[src/rtl/uart_pkg.sv]
// Shared UART definitions: receiver state encoding, default bit timing and the
// ASCII command codes matched by the LED state machines.
package uart_pkg;

  typedef enum logic [2:0] {
    IDLE      = 3'd0,
    START     = 3'd1,
    DATA      = 3'd2,
    STOP      = 3'd3,
    WAIT_HIGH = 3'd4
  } uart_state_e;

  // 50 MHz system clock at 115200 baud
  localparam int CLKS_PER_BIT_DEFAULT = 434;

  localparam logic [7:0] CMD_R_OFF = 8'h72;
  localparam logic [7:0] CMD_R_ON  = 8'h52;

endpackage

[src/rtl/uart_cmd_rx_if.sv]
// Serial line in, framed command byte and status strobes out.
interface uart_cmd_rx_if;
  logic       Rx;
  logic [7:0] Cmd;
  logic       CmdValid;
  logic       FrameErr;
  logic       Busy;

  modport master (input Rx, output Cmd, output CmdValid, output FrameErr, output Busy);
  modport slave  (output Rx, input Cmd, input CmdValid, input FrameErr, input Busy);
endinterface

[src/rtl/sync_2ff.sv]
// 1-bit two-flop synchronizer for asynchronous pins; reset value selects the
// level the line is assumed to rest at.
module sync_2ff #(
  parameter logic RST_VAL = 1'b0
) (
  input  logic Clock,
  input  logic Reset,
  input  logic i_d,
  output logic o_q
);

  logic r_meta;
  logic r_sync;

  always_ff @(posedge Clock) begin
    if (Reset) begin
      r_meta <= RST_VAL;
      r_sync <= RST_VAL;
    end else begin
      r_meta <= i_d;
      r_sync <= r_meta;
    end
  end

  assign o_q = r_sync;

endmodule

[src/rtl/uart_cmd_rx.sv]
// 8N1 UART command receiver: samples each bit at its centre, presents a held
// command byte with a one-cycle valid strobe, and flags bad stop bits.
module uart_cmd_rx
  import uart_pkg::*;
#(
  parameter int CLKS_PER_BIT = CLKS_PER_BIT_DEFAULT
) (
  input  logic          Clock,
  input  logic          Reset,
  uart_cmd_rx_if.master bus
);

  localparam int HALF_BIT = CLKS_PER_BIT / 2;
  localparam int CNT_W    = $clog2(CLKS_PER_BIT);

  localparam logic [CNT_W-1:0] CNT_ONE       = CNT_W'(1);
  localparam logic [CNT_W-1:0] CNT_HALF_LAST = CNT_W'(HALF_BIT - 1);
  localparam logic [CNT_W-1:0] CNT_BIT_LAST  = CNT_W'(CLKS_PER_BIT - 1);

  logic             w_rxs;
  uart_state_e      r_state, w_state_nxt;
  logic [CNT_W-1:0] r_cnt, w_cnt_nxt;
  logic [2:0]       r_idx, w_idx_nxt;
  logic [7:0]       r_shift, w_shift_nxt;
  logic [7:0]       r_cmd;
  logic             r_cmd_valid;
  logic             r_frame_err;
  logic             w_load;
  logic             w_ferr;

  sync_2ff #(.RST_VAL(1'b1)) u_rx_sync (
    .Clock (Clock),
    .Reset (Reset),
    .i_d   (bus.Rx),
    .o_q   (w_rxs)
  );

  always_ff @(posedge Clock) begin
    if (Reset) begin
      r_state     <= IDLE;
      r_cnt       <= '0;
      r_idx       <= '0;
      r_shift     <= '0;
      r_cmd       <= '0;
      r_cmd_valid <= 1'b0;
      r_frame_err <= 1'b0;
    end else begin
      r_state     <= w_state_nxt;
      r_cnt       <= w_cnt_nxt;
      r_idx       <= w_idx_nxt;
      r_shift     <= w_shift_nxt;
      r_cmd_valid <= w_load;
      r_frame_err <= w_ferr;
      if (w_load) r_cmd <= r_shift;
    end
  end

  always_comb begin
    w_state_nxt = r_state;
    w_cnt_nxt   = r_cnt;
    w_idx_nxt   = r_idx;
    w_shift_nxt = r_shift;
    w_load      = 1'b0;
    w_ferr      = 1'b0;
    case (r_state)
      IDLE: begin
        if (!w_rxs) begin
          w_state_nxt = START;
          w_cnt_nxt   = '0;
        end
      end
      // A start bit that is high again at its centre was a glitch
      START: begin
        if (r_cnt == CNT_HALF_LAST) begin
          w_cnt_nxt = '0;
          if (!w_rxs) begin
            w_state_nxt = DATA;
            w_idx_nxt   = '0;
          end else begin
            w_state_nxt = IDLE;
          end
        end else begin
          w_cnt_nxt = r_cnt + CNT_ONE;
        end
      end
      DATA: begin
        if (r_cnt == CNT_BIT_LAST) begin
          w_cnt_nxt   = '0;
          w_shift_nxt = {w_rxs, r_shift[7:1]};
          if (r_idx == 3'd7) w_state_nxt = STOP;
          else               w_idx_nxt   = r_idx + 3'd1;
        end else begin
          w_cnt_nxt = r_cnt + CNT_ONE;
        end
      end
      // Leaving at mid-stop lets a zero-gap next start edge be caught
      STOP: begin
        if (r_cnt == CNT_BIT_LAST) begin
          w_cnt_nxt = '0;
          if (w_rxs) begin
            w_load      = 1'b1;
            w_state_nxt = IDLE;
          end else begin
            w_ferr      = 1'b1;
            w_state_nxt = WAIT_HIGH;
          end
        end else begin
          w_cnt_nxt = r_cnt + CNT_ONE;
        end
      end
      WAIT_HIGH: begin
        if (w_rxs) w_state_nxt = IDLE;
      end
      default: w_state_nxt = IDLE;
    endcase
  end

  always_comb begin
    bus.Cmd      = r_cmd;
    bus.CmdValid = r_cmd_valid;
    bus.FrameErr = r_frame_err;
    bus.Busy     = (r_state != IDLE);
  end

endmodule

[src/flat_wrapper.sv]
// flat-port wrapper written by rule: the top's interface ports become plain ports
module uart_cmd_rx_flat import uart_pkg::*;
#(
  parameter int CLKS_PER_BIT = CLKS_PER_BIT_DEFAULT
)
  (Clock, Reset, bus_Rx, bus_Cmd, bus_CmdValid, bus_FrameErr, bus_Busy);
  uart_cmd_rx_if bus_i ();
  input  logic Clock;
  input  logic Reset;
  input wire logic [$bits(bus_i.Rx)-1:0] bus_Rx;
  output wire logic [$bits(bus_i.Cmd)-1:0] bus_Cmd;
  output wire logic [$bits(bus_i.CmdValid)-1:0] bus_CmdValid;
  output wire logic [$bits(bus_i.FrameErr)-1:0] bus_FrameErr;
  output wire logic [$bits(bus_i.Busy)-1:0] bus_Busy;
  assign bus_i.Rx = bus_Rx;
  assign bus_Cmd = bus_i.Cmd;
  assign bus_CmdValid = bus_i.CmdValid;
  assign bus_FrameErr = bus_i.FrameErr;
  assign bus_Busy = bus_i.Busy;
  uart_cmd_rx #(.CLKS_PER_BIT(CLKS_PER_BIT)) u_core (.Clock(Clock), .Reset(Reset), .bus(bus_i));
endmodule
[config.mk]
export PLATFORM = ihp-sg13g2
export DESIGN_NAME = uart_cmd_rx_flat
export DESIGN_NICKNAME = d
export VERILOG_FILES = /design/src/rtl/uart_pkg.sv /design/src/rtl/uart_cmd_rx_if.sv /design/src/rtl/sync_2ff.sv /design/src/rtl/uart_cmd_rx.sv /design/src/flat_wrapper.sv
export SDC_FILE = /design/constraint.sdc
export NUM_CORES = 1
export LEC_CHECK = 0
export ABC_AREA = 1
export ABC_CLOCK_PERIOD_IN_PS = 2300
export BUFFER_PORTS_ARGS = -buffer_cell sg13g2_buf_1
export CAP_MARGIN = 10
export CORE_ASPECT_RATIO = 0.7
export CORE_MARGIN = 18
export CORE_UTILIZATION = 40
export CTS_CLUSTER_SIZE = 5
export DETAILED_ROUTE_END_ITERATION = 8
export PLACE_DENSITY = 0.7
export SLEW_MARGIN = 20
export SYNTH_ARGS = -nofsm -noshare
export SYNTH_HDL_FRONTEND = slang
export SYNTH_SLANG_ARGS = --single-unit
[constraint.sdc]
create_clock -name Clock -period 2.3 [get_ports Clock]
set_input_delay 0.23 -clock Clock [delete_from_list [all_inputs] [get_ports Clock]]
set_output_delay 0.23 -clock Clock [all_outputs]
set_load 0.03 [all_outputs]
# --- Word-level counts from Yosys, hierarchy flattened ---
# Index checks and enable logic that the tools add are counted.
word_totals:
  output_inout_bits: 11
  mem_bits_rw: 0
  ff_bits: 35
  inputBits: 3
  word_cells: 60
  n_memories: 0
  rom_bits: 0
  latchBits: 0
op_classes:
  div: 0
  eq_ne: 15
  reduce_logical: 10
  bitwise: 2
  n_mux: 22
  shift: 0
  n_mul: 0
  order_cmp: 0
  n_addsub: 2
ops:
  columns: ["cell", "n"]
  rows:
  - ["$mux 3", 11]
  - ["$mux 9", 3]
  - ["$pmux 9 s3", 1]
  - ["$pmux 3 s5", 1]
  - ["$add 9x1->9 const B", 1]
  - ["$eq 9x8->1 const B", 1]
  - ["$eq 9x9->1 const B", 1]
  - ["$ne 2x1->1 const B", 4]
  - ["$ne 2x2->1 const B", 4]
  - ["$eq 3x2->1 const B", 2]
  - ["$eq 3x3->1 const B", 2]
  - ["$pmux 3 s2", 1]
  - ["$reduce_and 6->1", 1]
  - ["$reduce_bool 3->1", 2]
  - ["$reduce_and 5->1", 1]
  - ["$mux 1", 4]
  - ["$reduce_and 2->1", 2]
  - ["$add 3x1->3 const B", 1]
  - ["$eq 3x1->1 const B", 1]
  - ["$logic_not 3->1", 1]
  - ["$reduce_or 3->1", 1]
  - ["$mux 2", 1]
  - ["$not 1->1", 2]
  - ["$reduce_bool 2->1", 1]
  - ["$reduce_or 2->1", 1]

# --- Longest topological paths before layout ---
# Gate-level depths: netlist of run 1.
depth:
  word_depth: 4
  ltp_mapped: 10
  mapped_depth_nobuf: 10

# --- Cells and area by module ---
# Synthesis of run 1 repeated with hierarchy kept, for this count alone.
hier_totals:
  hier_cells: 216
  area_unflattened_um2: 3236.9
by_module_without_submodules:
  columns: ["module", "n_inst", "area_each_um2", "cells_each", "seq_area_each_um2"]
  rows:
  - ["uart_cmd_rx", 1, 3084.5, 208, 1616.6]
  - ["sync_2ff", 1, 152.4, 8, 98.0]

# --- Least setup slack after synthesis of run 1 ---
# No wires, ideal clock.
synth_path:
  path_type: "register -> register"
  start: "register u_core.r_state[0]"
  end: "register u_core.r_cnt[3]"
  n_path_buf: 1
  synth_period_minus_slack_ps: 1076
  path_slack_ps: 1224
  setup_ps: 122
  required_ps: 2178
  path_stages_with_launch: 10
  arrival_time_ps: 954
  path_cell_list: "dfrbpq_1 > nor2_1 > nand2_2 > nor2_1 > nor2_2 > buf_4 > nand2b_1 > inv_1 > nor3_1 > nor2b_1"
synth_via:
  elab_chain_len: 4
  word_cells_on_any_way: 9
  classes_between: "4 x eq/ne; 1 x mux; 4 x reduce/logical"
synth_lines:
  columns: ["element", "line_no", "rtl"]
  rows:
  - ["start: declaration", "uart_cmd_rx.sv:21", "uart_state_e r_state, w_state_nxt;"]
  - ["start signal: assignment", "uart_cmd_rx.sv:48", "r_state <= w_state_nxt;"]
  - ["$eq 3x2->1", "uart_cmd_rx.sv:65", "case (r_state)"]
  - ["$reduce_or 2->1 (no line)", null, null]
  - ["$reduce_bool 3->1 (no line)", null, null]
  - ["$reduce_and 2->1 (no line)", null, null]
  - ["end signal: assignment", "uart_cmd_rx.sv:49", "r_cnt <= w_cnt_nxt;"]
  - ["end: declaration", "uart_cmd_rx.sv:22", "logic [CNT_W-1:0] r_cnt, w_cnt_nxt;"]
# Parallel ways exist; a longest one is shown, timed or not.
# A chain may end at the register's enable or synchronous reset.

# --- Final worst setup path of run 1 ---
layout_path:
  start: "register u_core.r_cnt[0]"
  end: "register u_core.r_cmd[2] (netlist: u_core.bus.Cmd[2])"
layout_via:
  elab_chain_len: 3
layout_lines:
  columns: ["element", "line_no", "rtl"]
  rows:
  - ["$eq 9x9->1", "uart_cmd_rx.sv:98", "if (r_cnt == CNT_BIT_LAST) begin"]
  - ["$mux 1", "uart_cmd_rx.sv:98", null]
  - ["$mux 1", "uart_cmd_rx.sv:65", null]
  - ["end signal: assignment", "uart_cmd_rx.sv:54", "if (w_load) r_cmd <= r_shift;"]
  - ["end: declaration", "uart_cmd_rx.sv:25", "logic [7:0] r_cmd;"]
# Every way passes these cells.

==> metrics.txt, run 1 <==
# TYPE chip_impl_metric gauge
chip_impl_info{name="outcome",value="complete, no violations"} 1
chip_impl_metric{name="drt_iter0_drc",unit=""} 60
chip_impl_metric{name="post_synth_inst_count",unit=""} 208
chip_impl_metric{name="ctsLongestPathBuffers",unit=""} 2
chip_impl_metric{name="netlist-cell-type-count",unit=""} 24
chip_impl_metric{name="share_clk_of_total_power",unit=""} 0.219
chip_impl_metric{name="synth.avg_cell_area",unit="um2"} 15.48
chip_impl_metric{name="post_route_cells_drive_above_1_share",unit=""} 0.1176
chip_impl_metric{name="core-area",unit="um2"} 7653
chip_impl_info{name="critical_path.top_delay_family",value="simple AND/OR/NAND/NOR gates"} 1
chip_impl_metric{name="setup_viol",unit=""} 0
chip_impl_info{name="post_synth_main_area_contributors",value="sg13g2_dfrbpq_1, sg13g2_a21oi_1, sg13g2_nand2_1"} 1
chip_impl_metric{name="ys.warnings.count",unit=""} 1
chip_impl_info{name="synth_flop_cell",value="sg13g2_dfrbpq_1"} 1
chip_impl_metric{name="hold_slack",unit="ns"} 0.1558
chip_impl_info{name="worst_path_max_delay_cell",value="sg13g2_dfrbpq_1"} 1
chip_impl_metric{name="reg2reg_depth",unit=""} 8
chip_impl_metric{name="floorplan.io_pins",unit=""} 14
chip_impl_metric{name="power-per-cell-area",unit="nW/um2"} 361.9
chip_impl_metric{name="footprint_of_the_multi_input_gates",unit="um2"} 1276
chip_impl_info{name="synth_top_area_cell",value="sg13g2_dfrbpq_1"} 1
chip_impl_metric{name="max_cap_viol_count",unit=""} 0
chip_impl_info{name="setup.worst_path.class",value="flop to flop"} 1
chip_impl_info{name="rsz0062_at_grt",value="no"} 1
chip_impl_metric{name="fanout_violations",unit=""} 0
chip_impl_metric{name="min_period_over_period",unit=""} 0.5382
chip_impl_metric{name="cp.arrival",unit="ns"} 1.34
chip_impl_metric{name="clock_latency_at_the_later_pin_of_the_worst_skew_pair",unit="ns"} 0.23
chip_impl_metric{name="netlist.area_leader.share",unit=""} 0.5324
chip_impl_metric{name="timing.final.max_slew_violations",unit=""} 0
chip_impl_metric{name="htree_num_levels",unit=""} 3
chip_impl_metric{name="synth_area",unit="um2"} 3221
chip_impl_info{name="cts_tree",value="built"} 1
chip_impl_metric{name="ant_nets",unit=""} 0
chip_impl_metric{name="post-cts-setup-buffer-count",unit=""} 0
chip_impl_metric{name="worst_setup_hold_path_clk_slew",unit="ns"} 0.04
chip_impl_metric{name="cts-buffers-inserted",unit=""} 9
chip_impl_metric{name="sequential_cell_area",unit="um2"} 1715
chip_impl_metric{name="cp_max_fo",unit=""} 7
chip_impl_metric{name="initial_utilization",unit=""} 0.4208
chip_impl_metric{name="height_of_the_chip",unit="um"} 111.1
chip_impl_metric{name="critPathBufInv",unit=""} 2
chip_impl_metric{name="internal_power",unit="mW"} 1.052
chip_impl_metric{name="wire_length_of_the_first_global_routing_pass",unit="um"} 8280
chip_impl_metric{name="switching_share",unit=""} 0.2147
chip_impl_metric{name="routed-via-count",unit=""} 1409
chip_impl_metric{name="final.setup.worst_slack",unit="ns"} 1.062
chip_impl_metric{name="grt_max_degree",unit=""} 9
chip_impl_metric{name="achievable-frequency",unit="GHz"} 0.8078
chip_impl_metric{name="rrSetupSlack",unit="ns"} 1.06
chip_impl_metric{name="drt_first_pass_iters",unit=""} 4
chip_impl_metric{name="ir_worst_vdd",unit="V"} 0.003533
chip_impl_metric{name="fp.dieArea",unit="um2"} 15910
chip_impl_metric{name="cts-resized-gates",unit=""} 0
chip_impl_info{name="critPathCaptureType",value="flop"} 1
chip_impl_metric{name="postLayoutCellArea",unit="um2"} 3703
chip_impl_info{name="cp-endpoint",value="u_core.bus.Cmd[2]"} 1
chip_impl_metric{name="number_of_antenna_violations_at_the_first_check_in_global_routing",unit=""} 0
chip_impl_info{name="timing.hold.worst.class",value="input pin to flop"} 1
chip_impl_metric{name="hold_buffers",unit=""} 0
chip_impl_metric{name="synthToLayoutAreaGrowth",unit="%"} 14.99
chip_impl_metric{name="total_power",unit="mW"} 1.340
chip_impl_metric{name="leakagePower",unit="nW"} 254.5
chip_impl_metric{name="std_cell_rows",unit=""} 19
chip_impl_metric{name="finalSetupTns",unit="ns"} 0
chip_impl_info{name="crit_chain",value="nand2_2 > nand2b_1 > nor3_2 > inv_2 > nor2_2 > buf_1 > o21ai_1 > a21oi_2"} 1
chip_impl_metric{name="final_nets",unit=""} 272
chip_impl_metric{name="die_width",unit="um"} 143.2
chip_impl_metric{name="tapCellCount",unit=""} 0
chip_impl_metric{name="antenna_fix_cells",unit=""} 0
chip_impl_metric{name="layout.filler_cells",unit=""} 484
chip_impl_metric{name="worst-path-stages",unit=""} 8
chip_impl_metric{name="remaining_drc_errors",unit=""} 0
chip_impl_metric{name="post_drt_via_cell_ratio",unit=""} 5.180
chip_impl_metric{name="totalWireLength",unit="um"} 5025
chip_impl_metric{name="post_dp_cell_area",unit="um2"} 3545
chip_impl_metric{name="grt_pass1_vias",unit=""} 1494
chip_impl_metric{name="fin_crit",unit="ns"} 1.238
chip_impl_metric{name="pre_cts_ws",unit="ns"} 1.077
chip_impl_info{name="timing.rr.start",value="u_core.r_cnt[0]"} 1
chip_impl_metric{name="worst-slew-pin-transition",unit="ns"} 0.2676
chip_impl_info{name="critical_path.reg2reg.endpoint",value="u_core.bus.Cmd[2]"} 1
chip_impl_metric{name="drt-wirelength-per-cell",unit="um"} 18.47
chip_impl_metric{name="yosys_register_bits",unit=""} 35
chip_impl_metric{name="slowest_delay",unit="ns"} 0.25
chip_impl_metric{name="timing.critical_path.required",unit="ns"} 2.40
chip_impl_metric{name="share_comb_of_total_power",unit=""} 0.135
chip_impl_metric{name="seq_area_frac_synth",unit=""} 0.5324
chip_impl_info{name="startpoint",value="u_core.r_cnt[0]"} 1
chip_impl_info{name="cts-root-buf",value="sg13g2_buf_4"} 1
chip_impl_metric{name="seqPwrFrac",unit=""} 0.646
chip_impl_info{name="ys_top_cells_by_count",value="sg13g2_dfrbpq_1, sg13g2_nand2_1, sg13g2_inv_1"} 1
chip_impl_metric{name="grt_usage",unit=""} 0.04863
chip_impl_metric{name="tritoncts_num_sinks",unit=""} 35
chip_impl_metric{name="switching_power",unit="mW"} 0.2878
chip_impl_info{name="cell_with_the_most_instances_after_synthesis",value="sg13g2_dfrbpq_1"} 1
chip_impl_info{name="start_kind",value="flop"} 1
chip_impl_metric{name="grt_remaining_overflow",unit=""} 0
chip_impl_metric{name="finalHoldViolCount",unit=""} 0
chip_impl_metric{name="maxSlewHeadroom",unit=""} 0.8933
chip_impl_metric{name="fin_worst_skew",unit="ns"} 0.005482
chip_impl_metric{name="gpl.final_weighted_congestion",unit=""} 0.4475
chip_impl_metric{name="numPortBuffers",unit=""} 13
chip_impl_metric{name="half_perimeter_wire_length_after_detailed_placement",unit="um"} 3896
[registers in the layout, indices dropped and copies added (netlist names)]
name,flops
u_core.u_rx_sync.r_meta,1
u_core.r_state,3
u_core.bus.FrameErr,1
u_core.bus.Cmd,8
u_core.r_idx,3
u_core.bus.CmdValid,1
u_core.r_shift,8
u_core.u_rx_sync.o_q,1
u_core.r_cnt,9
[area by class of cell]
type / instances / area share
clock buffers: 9 / 0.03528
clock inverters: 5 / 0.007349
inverters: 27 / 0.04214
multi-input cells: 141 / 0.3444
flip-flops and latches: 35 / 0.4630
tie cells: 35 / 0.06859
repair buffers: 20 / 0.03920
[routing by layer]
metal,up-vias,wire (um),track usage
Metal5,-,0,0
Metal4,0,14,0
Metal3,2,2450,0.09105
Metal2,614,2559,0.1043
Metal1,793,-,-
[cells by family (layout without fill, tap and decap cells)]
logic type,after synthesis,count (layout),share of synthesized area
other,1,35,0.002254
xor gates and xnor gates,2,2,0.009014
and+or+nand+nor,92,92,0.2496
buffers and inverters,31,61,0.06930
AOI/OAI and AO/OA,47,47,0.1375
DFF,35,35,0.5324
[placed cells by master, fill, tap and decap left out]
cell type / instances
sg13g2_dfrbpq_1: 35
sg13g2_tiehi: 35
sg13g2_inv_1: 29
sg13g2_nand2_1: 27
sg13g2_a21oi_1: 23
sg13g2_o21ai_1: 21
sg13g2_buf_1: 20
sg13g2_nor2_1: 19
sg13g2_nor3_1: 9
sg13g2_buf_4: 9
sg13g2_nand2b_1: 8
sg13g2_nand3_1: 8
sg13g2_nand2_2: 7
sg13g2_nor2_2: 6
sg13g2_inv_2: 2
sg13g2_nor3_2: 2
sg13g2_nor2b_2: 2
sg13g2_xnor2_1: 2
sg13g2_nor2b_1: 2
sg13g2_a21oi_2: 2
sg13g2_inv_4: 1
sg13g2_nand2b_2: 1
sg13g2_a221oi_1: 1
sg13g2_nand4_1: 1
[per-stage QoR]
step / util / cells
floorplan: - / 242
global placement: 0.4633 / 258
detailed placement: 0.4633 / 258
CTS: 0.4839 / 272
global route: 0.4839 / 272
finish: 0.4839 / 272
[worst min path at each step]
| stage | cells after the start | start | endpoint |
|---|---|---|---|
| 2_1_floorplan | 1 | u_core.u_rx_sync.r_meta | u_core.u_rx_sync.o_q |
| 3_3_place_gp | 1 | u_core.u_rx_sync.r_meta | u_core.u_rx_sync.o_q |
| 4_1_cts | 2 | bus_Rx | u_core.u_rx_sync.r_meta |
| 6_report | 2 | bus_Rx | u_core.u_rx_sync.r_meta |
| 3_5_place_dp | 1 | u_core.u_rx_sync.r_meta | u_core.u_rx_sync.o_q |
| 5_1_grt | 2 | bus_Rx | u_core.u_rx_sync.r_meta |
[power groups by stage]
| stage | logic (mW) | registers [mW] | clock network [mW] |
|---|---|---|---|
| 2_1_floorplan | 0.147 | 0.871 | 0 |
| 3_3_place_gp | 0.174 | 0.875 | 0 |
| 3_5_place_dp | 0.178 | 0.875 | 0 |
| 4_1_cts | 0.179 | 0.865 | 0.309 |
| 5_1_grt | 0.206 | 0.868 | 0.338 |
| 6_report | 0.180 | 0.866 | 0.294 |
Note: power is estimated with default switching activity, not from simulation.
==> run 2: changes to the inputs <==
--- a/config.mk
+++ b/config.mk
@@ -6,7 +6,7 @@
 export NUM_CORES = 1
 export LEC_CHECK = 0
 export ABC_AREA = 1
-export ABC_CLOCK_PERIOD_IN_PS = 2300
+export ABC_CLOCK_PERIOD_IN_PS = 1200
 export BUFFER_PORTS_ARGS = -buffer_cell sg13g2_buf_1
 export CAP_MARGIN = 10
 export CORE_ASPECT_RATIO = 0.7
==> constraint.sdc (replaced) <==
create_clock -name Clock -period 1.2 [get_ports Clock]
set_input_delay 0.12 -clock Clock [delete_from_list [all_inputs] [get_ports Clock]]
set_output_delay 0.12 -clock Clock [all_outputs]
set_load 0.03 [all_outputs]
==> run 2 against run 1 <==
Against the previous run:
- global-route usage down 0.28 points
- non-clock buffer count up 12
- flip-flop and latch count unchanged
- die area unchanged
- critical path type unchanged
- critical endpoint is now u_core.r_cnt[8]
- highest routed layer unchanged
==> metrics.txt, run 2 (synthesized netlist as in run 1, its figures left out) <==
# TYPE chip_impl_metric gauge
chip_impl_info{name="outcome",value="complete, no violations"} 1
chip_impl_metric{name="worst_setup_hold_path_clk_slew",unit="ns"} 0.04
chip_impl_metric{name="timing.critical_path.required",unit="ns"} 1.30
chip_impl_metric{name="post_drt_via_cell_ratio",unit=""} 5.014
chip_impl_metric{name="antenna_fix_cells",unit=""} 0
chip_impl_metric{name="htree_num_levels",unit=""} 3
chip_impl_metric{name="drt-wirelength-per-cell",unit="um"} 17.26
chip_impl_metric{name="half_perimeter_wire_length_after_detailed_placement",unit="um"} 3725
chip_impl_metric{name="hold_slack",unit="ns"} 0.04842
chip_impl_metric{name="height_of_the_chip",unit="um"} 111.1
chip_impl_metric{name="grt_remaining_overflow",unit=""} 0
chip_impl_metric{name="achievable-frequency",unit="GHz"} 0.8849
chip_impl_info{name="most_frequent_standard_cell_in_the_layout_excluding_fill_and_tap_cells",value="sg13g2_tiehi"} 1
chip_impl_metric{name="cp.arrival",unit="ns"} 1.23
chip_impl_metric{name="leakagePower",unit="nW"} 248.3
chip_impl_metric{name="layout.filler_cells",unit=""} 457
chip_impl_metric{name="worst-slew-pin-transition",unit="ns"} 0.1694
chip_impl_metric{name="routed-via-count",unit=""} 1424
chip_impl_info{name="timing.hold.worst.class",value="input pin to flop"} 1
chip_impl_metric{name="setup_viol",unit=""} 0
chip_impl_info{name="setup.worst_path.class",value="flop to flop"} 1
chip_impl_metric{name="ant_nets",unit=""} 0
chip_impl_metric{name="grt_pass1_vias",unit=""} 1434
chip_impl_metric{name="remaining_drc_errors",unit=""} 0
chip_impl_metric{name="fin_crit",unit="ns"} 1.130
chip_impl_metric{name="grt_usage",unit=""} 0.04582
chip_impl_metric{name="timing.final.max_slew_violations",unit=""} 0
chip_impl_metric{name="layoutNonFillerInstCount",unit=""} 284
chip_impl_metric{name="number_of_antenna_violations_at_the_first_check_in_global_routing",unit=""} 0
chip_impl_metric{name="post_dp_cell_area",unit="um2"} 3576
chip_impl_metric{name="final_nets",unit=""} 284
chip_impl_metric{name="gpl.final_weighted_congestion",unit=""} 0.4470
chip_impl_metric{name="postLayoutCellArea",unit="um2"} 3834
chip_impl_metric{name="fin_worst_skew",unit="ns"} 0.006009
chip_impl_metric{name="numPortBuffers",unit=""} 13
chip_impl_metric{name="placed_cells_incl_taps",unit=""} 262
chip_impl_metric{name="clock_latency_at_the_later_pin_of_the_worst_skew_pair",unit="ns"} 0.22
chip_impl_metric{name="largest_reg_flops",unit=""} 9
chip_impl_metric{name="total_power",unit="mW"} 2.609
chip_impl_metric{name="drt_first_pass_iters",unit=""} 4
chip_impl_metric{name="drt_iter0_drc",unit=""} 93
chip_impl_metric{name="hold_buffers",unit=""} 0
chip_impl_metric{name="tapCellCount",unit=""} 0
chip_impl_metric{name="max_cap_viol_count",unit=""} 0
chip_impl_metric{name="ctsLongestPathBuffers",unit=""} 2
chip_impl_metric{name="min_period_over_period",unit=""} 0.9417
chip_impl_metric{name="totalWireLength",unit="um"} 4903
chip_impl_metric{name="maxSlewHeadroom",unit=""} 0.9325
chip_impl_metric{name="synthToLayoutAreaGrowth",unit="%"} 19.04
chip_impl_metric{name="cp_max_fo",unit=""} 8
chip_impl_metric{name="tritoncts_num_sinks",unit=""} 35
chip_impl_info{name="layout_common_cells",value="sg13g2_tiehi, sg13g2_dfrbpq_1, sg13g2_buf_1"} 1
chip_impl_info{name="start_kind",value="flop"} 1
chip_impl_metric{name="fanout_violations",unit=""} 0
chip_impl_info{name="cts-root-buf",value="sg13g2_buf_4"} 1
chip_impl_metric{name="post_route_cells_drive_above_1_share",unit=""} 0.1479
chip_impl_metric{name="finalHoldViolCount",unit=""} 0
chip_impl_metric{name="power-per-cell-area",unit="nW/um2"} 680.6
chip_impl_metric{name="grt_max_degree",unit=""} 9
chip_impl_metric{name="fp.dieArea",unit="um2"} 15910
chip_impl_metric{name="core-area",unit="um2"} 7653
chip_impl_metric{name="die_width",unit="um"} 143.2
chip_impl_info{name="reg_with_most_ffs",value="u_core.r_cnt"} 1
chip_impl_info{name="rsz0062_at_grt",value="yes"} 1
chip_impl_info{name="critPathCaptureType",value="flop"} 1
chip_impl_metric{name="rrSetupSlack",unit="ns"} 0.07
chip_impl_metric{name="std_cell_rows",unit=""} 19
chip_impl_metric{name="wire_length_of_the_first_global_routing_pass",unit="um"} 8035
chip_impl_metric{name="initial_utilization",unit=""} 0.4208
chip_impl_metric{name="floorplan.io_pins",unit=""} 14
chip_impl_metric{name="cts-buffers-inserted",unit=""} 9
chip_impl_info{name="cts_tree",value="built"} 1
chip_impl_metric{name="ir_worst_vdd",unit="V"} 0.01630
[run 2: changes by cell type in the layout (fill, tap and decap cells not counted), sizes merged]
cell / delta
buf: +12
[run 2: where the power goes]
group | internal (mW) | switching [mW] | total, mW
combinational | 0.132 | 0.251 | 0.384
sequential | 1.63 | 0.0366 | 1.66
clock | 0.287 | 0.275 | 0.562
total | 2.05 | 0.563 | 2.61
[run 2: path summary, 6_finish.rpt]
| kind | to | cells after the start | from |
|---|---|---|---|
| setup / recovery | u_core.r_cnt[8] | 9 | u_core.r_state[0] |
| hold / removal | u_core.u_rx_sync.r_meta | 2 | bus_Rx |
| setup reg to reg | u_core.r_cnt[8] | 9 | u_core.r_state[0] |
| hold reg to reg | u_core.u_rx_sync.o_q | 1 | u_core.u_rx_sync.r_meta |
[run 2: per-stage QoR]
stage	setup TNS, ns	util	setup WS [ns]
2_1_floorplan	0	-	0.1240
3_3_place_gp	0	0.4673	0.06342
3_5_place_dp	0	0.4673	0.03875
4_1_cts	0	0.4879	0.02112
5_1_grt	-0.07536	0.5009	-0.03266
6_report	0	0.5009	0.06997
[run 2: critical path, stage by stage (launching register included)]
cell	delay, ns
sg13g2_dfrbpq_1	0.26
sg13g2_nor2_2	0.08
sg13g2_nand2_2	0.05
sg13g2_nor2_1	0.04
sg13g2_nor2_2	0.14
sg13g2_inv_1	0.10
sg13g2_nor2_2	0.12
sg13g2_nand2b_2	0.07
sg13g2_xnor2_1	0.10
sg13g2_nor2_1	0.05
[run 2: cell type report]
class	count	area [um2]	share of cell area
clock inverters	5	27.22	0.007099
clock buffers	9	130.6	0.03407
tie cells	35	254.0	0.06626
repair buffers	32	254.0	0.06626
flip-flops and latches	35	1718	0.4482
multi-input cells	141	1292	0.3370
inverters	27	157.9	0.04117
[run 2: layer usage]
metal / part of all wire / vias up / track usage / wire, um
Metal4: 0.0086 / 0 / 0 / 42
Metal2: 0.56 / 597 / 0.1167 / 2732
Metal5: 0 / - / 0 / 0
Metal1: - / 820 / - / -
Metal3: 0.43 / 7 / 0.07130 / 2128
[run 2: timing repair]
item / 4_1_cts / 5_1_grt
endpoints found under the setup margin: 0 / 23
setup buffers: 0 / 8
gates resized for setup: 0 / 10
==> run 3: changes to the inputs <==
--- a/config.mk
+++ b/config.mk
@@ -14,7 +14,7 @@
 export CORE_UTILIZATION = 40
 export CTS_CLUSTER_SIZE = 5
 export DETAILED_ROUTE_END_ITERATION = 8
-export PLACE_DENSITY = 0.7
+export PLACE_DENSITY = 0.64
 export SLEW_MARGIN = 20
 export SYNTH_ARGS = -nofsm -noshare
 export SYNTH_HDL_FRONTEND = slang
==> run 3 against run 2 <==
Against the previous run:
- sequential power barely moved
- setup slack better by 0.022 ns
- clock skew down 0.0022 ns
- sequential share of layout area down 0.92 points
- flip-flop and latch count is the same
- combinational power up 9.9%
- count of clock-buffer cells in the layout stayed put
- non-clock buffer count is 9 higher
- maximum frequency up 2.0%
- via count grew 2.6%
- highest routed layer unchanged
==> metrics.txt, run 3 (synthesized netlist as in run 1, its figures left out) <==
# TYPE chip_impl_metric gauge
chip_impl_info{name="outcome",value="complete, no violations"} 1
chip_impl_metric{name="largest_reg_flops",unit=""} 9
chip_impl_metric{name="placed_cells_incl_taps",unit=""} 264
chip_impl_metric{name="timing.critical_path.required",unit="ns"} 1.30
chip_impl_metric{name="std_cell_rows",unit=""} 19
chip_impl_info{name="cts_tree",value="built"} 1
chip_impl_metric{name="tapCellCount",unit=""} 0
chip_impl_metric{name="total_power",unit="mW"} 2.656
chip_impl_metric{name="final.setup.worst_slack",unit="ns"} 0.09197
chip_impl_metric{name="leakagePower",unit="nW"} 246.5
chip_impl_metric{name="drt_first_pass_iters",unit=""} 4
chip_impl_metric{name="setup_viol",unit=""} 0
chip_impl_info{name="start_kind",value="flop"} 1
chip_impl_metric{name="tritoncts_num_sinks",unit=""} 35
chip_impl_metric{name="synthToLayoutAreaGrowth",unit="%"} 22.42
chip_impl_metric{name="fanout_violations",unit=""} 0
chip_impl_metric{name="clock_latency_at_the_later_pin_of_the_worst_skew_pair",unit="ns"} 0.23
chip_impl_metric{name="post_route_cells_drive_above_1_share",unit=""} 0.1775
chip_impl_metric{name="number_of_antenna_violations_at_the_first_check_in_global_routing",unit=""} 0
chip_impl_metric{name="htree_num_levels",unit=""} 3
chip_impl_metric{name="ctsLongestPathBuffers",unit=""} 2
chip_impl_metric{name="drt_iter0_drc",unit=""} 43
chip_impl_metric{name="pre_cts_ws",unit="ns"} 0.04776
chip_impl_metric{name="grt_remaining_overflow",unit=""} 0
chip_impl_metric{name="ant_nets",unit=""} 0
chip_impl_info{name="startpoint",value="u_core.r_cnt[0]"} 1
chip_impl_metric{name="routed-via-count",unit=""} 1461
chip_impl_metric{name="worst-slew-pin-transition",unit="ns"} 0.1764
chip_impl_metric{name="die_width",unit="um"} 143.2
chip_impl_metric{name="numPortBuffers",unit=""} 13
chip_impl_info{name="rsz0062_at_grt",value="yes"} 1
chip_impl_metric{name="ir_worst_vdd",unit="V"} 0.009319
chip_impl_metric{name="fp.dieArea",unit="um2"} 15910
chip_impl_metric{name="post_drt_via_cell_ratio",unit=""} 4.986
chip_impl_metric{name="core-area",unit="um2"} 7653
chip_impl_metric{name="grt_max_degree",unit=""} 9
chip_impl_metric{name="cp_max_fo",unit=""} 8
chip_impl_info{name="timing.hold.worst.class",value="input pin to flop"} 1
chip_impl_info{name="most_frequent_standard_cell_in_the_layout_excluding_fill_and_tap_cells",value="sg13g2_buf_1"} 1
chip_impl_metric{name="floorplan.io_pins",unit=""} 14
chip_impl_metric{name="hold_slack",unit="ns"} 0.04037
chip_impl_metric{name="postLayoutCellArea",unit="um2"} 3943
chip_impl_metric{name="finalSetupTns",unit="ns"} 0
chip_impl_metric{name="grt_pass1_vias",unit=""} 1503
chip_impl_info{name="critPathCaptureType",value="flop"} 1
chip_impl_metric{name="postLayoutCoreUtil",unit=""} 0.5152
chip_impl_metric{name="finalHoldViolCount",unit=""} 0
chip_impl_metric{name="totalWireLength",unit="um"} 5172
chip_impl_metric{name="height_of_the_chip",unit="um"} 111.1
chip_impl_metric{name="timing.final.max_slew_violations",unit=""} 0
chip_impl_metric{name="max_cap_viol_count",unit=""} 0
chip_impl_metric{name="initial_utilization",unit=""} 0.4208
chip_impl_metric{name="cp.arrival",unit="ns"} 1.21
chip_impl_metric{name="drt-wirelength-per-cell",unit="um"} 17.65
chip_impl_metric{name="min_period_over_period",unit=""} 0.9234
chip_impl_info{name="hp-start",value="bus_Rx"} 1
chip_impl_metric{name="achievable-frequency",unit="GHz"} 0.9025
chip_impl_info{name="cts-root-buf",value="sg13g2_buf_4"} 1
chip_impl_metric{name="remaining_drc_errors",unit=""} 0
chip_impl_metric{name="fin_worst_skew",unit="ns"} 0.003768
chip_impl_info{name="setup.worst_path.class",value="flop to flop"} 1
chip_impl_metric{name="antenna_fix_cells",unit=""} 0
chip_impl_metric{name="half_perimeter_wire_length_after_detailed_placement",unit="um"} 3775
chip_impl_metric{name="maxSlewHeadroom",unit=""} 0.9296
chip_impl_metric{name="cts-buffers-inserted",unit=""} 9
chip_impl_metric{name="wire_length_of_the_first_global_routing_pass",unit="um"} 8460
chip_impl_info{name="layout_common_cells",value="sg13g2_buf_1, sg13g2_tiehi, sg13g2_inv_1"} 1
chip_impl_metric{name="layoutNonFillerInstCount",unit=""} 293
chip_impl_metric{name="hold_buffers",unit=""} 0
chip_impl_info{name="reg_with_most_ffs",value="u_core.r_cnt"} 1
chip_impl_info{name="timing.rr.start",value="u_core.r_cnt[0]"} 1
chip_impl_metric{name="grt_usage",unit=""} 0.04857
chip_impl_metric{name="final_nets",unit=""} 293
chip_impl_metric{name="worst_setup_hold_path_clk_slew",unit="ns"} 0.04
chip_impl_metric{name="power-per-cell-area",unit="nW/um2"} 673.7
chip_impl_metric{name="fin_crit",unit="ns"} 1.108
chip_impl_metric{name="post_dp_cell_area",unit="um2"} 3598
chip_impl_metric{name="gpl.final_weighted_congestion",unit=""} 0.4468
## run 3: worst max-delay path: stages, from the launching register on
cell             delay, ns
sg13g2_dfrbpq_2       0.21
sg13g2_nand2_2        0.05
sg13g2_nand2b_1       0.10
sg13g2_nor3_2         0.14
sg13g2_inv_2          0.06
sg13g2_nor2_2         0.15
sg13g2_buf_8          0.13
sg13g2_o21ai_1        0.07
sg13g2_a21oi_2        0.06
## run 3: layout make-up
class	instances	area (um2)
Fill cell	447	3710
Sequential cell	35	1731
Multi-Input combinational cell	141	1303
Timing Repair Buffer	41	339.3
Tie cell	35	254.0
Inverter	27	157.9
Clock buffer	9	130.6
Clock inverter	5	27.22
## run 3: final timing paths
| kind | to | slack, ns | cells after the start |
|---|---|---|---|
| hold reg to reg | u_core.u_rx_sync.o_q | 0.27 | 1 |
| hold / removal | u_core.u_rx_sync.r_meta | 0.04 | 2 |
| setup reg to reg | u_core.bus.Cmd[3] | 0.09 | 8 |
| setup / recovery | u_core.bus.Cmd[3] | 0.09 | 8 |
## run 3: metal layers
| layer | part of all wire | wire (um) | track usage | up-vias |
|---|---|---|---|---|
| Metal1 | - | - | - | 828 |
| Metal2 | 0.53 | 2765 | 0.1127 | 619 |
| Metal3 | 0.45 | 2342 | 0.08424 | 14 |
| Metal4 | 0.012 | 64 | 0 | 0 |
| Metal5 | 0 | 0 | 0 | - |
## run 3: power by group
group | internal, mW | switching, mW | total, mW
combinational | 0.150 | 0.272 | 0.422
clock | 0.287 | 0.282 | 0.569
sequential | 1.63 | 0.0344 | 1.67
## run 3: repair_timing
action                     in CTS  in global routing
setup endpoints to repair       0                 25
gates resized for setup         0                 20
setup buffers                   0                 15
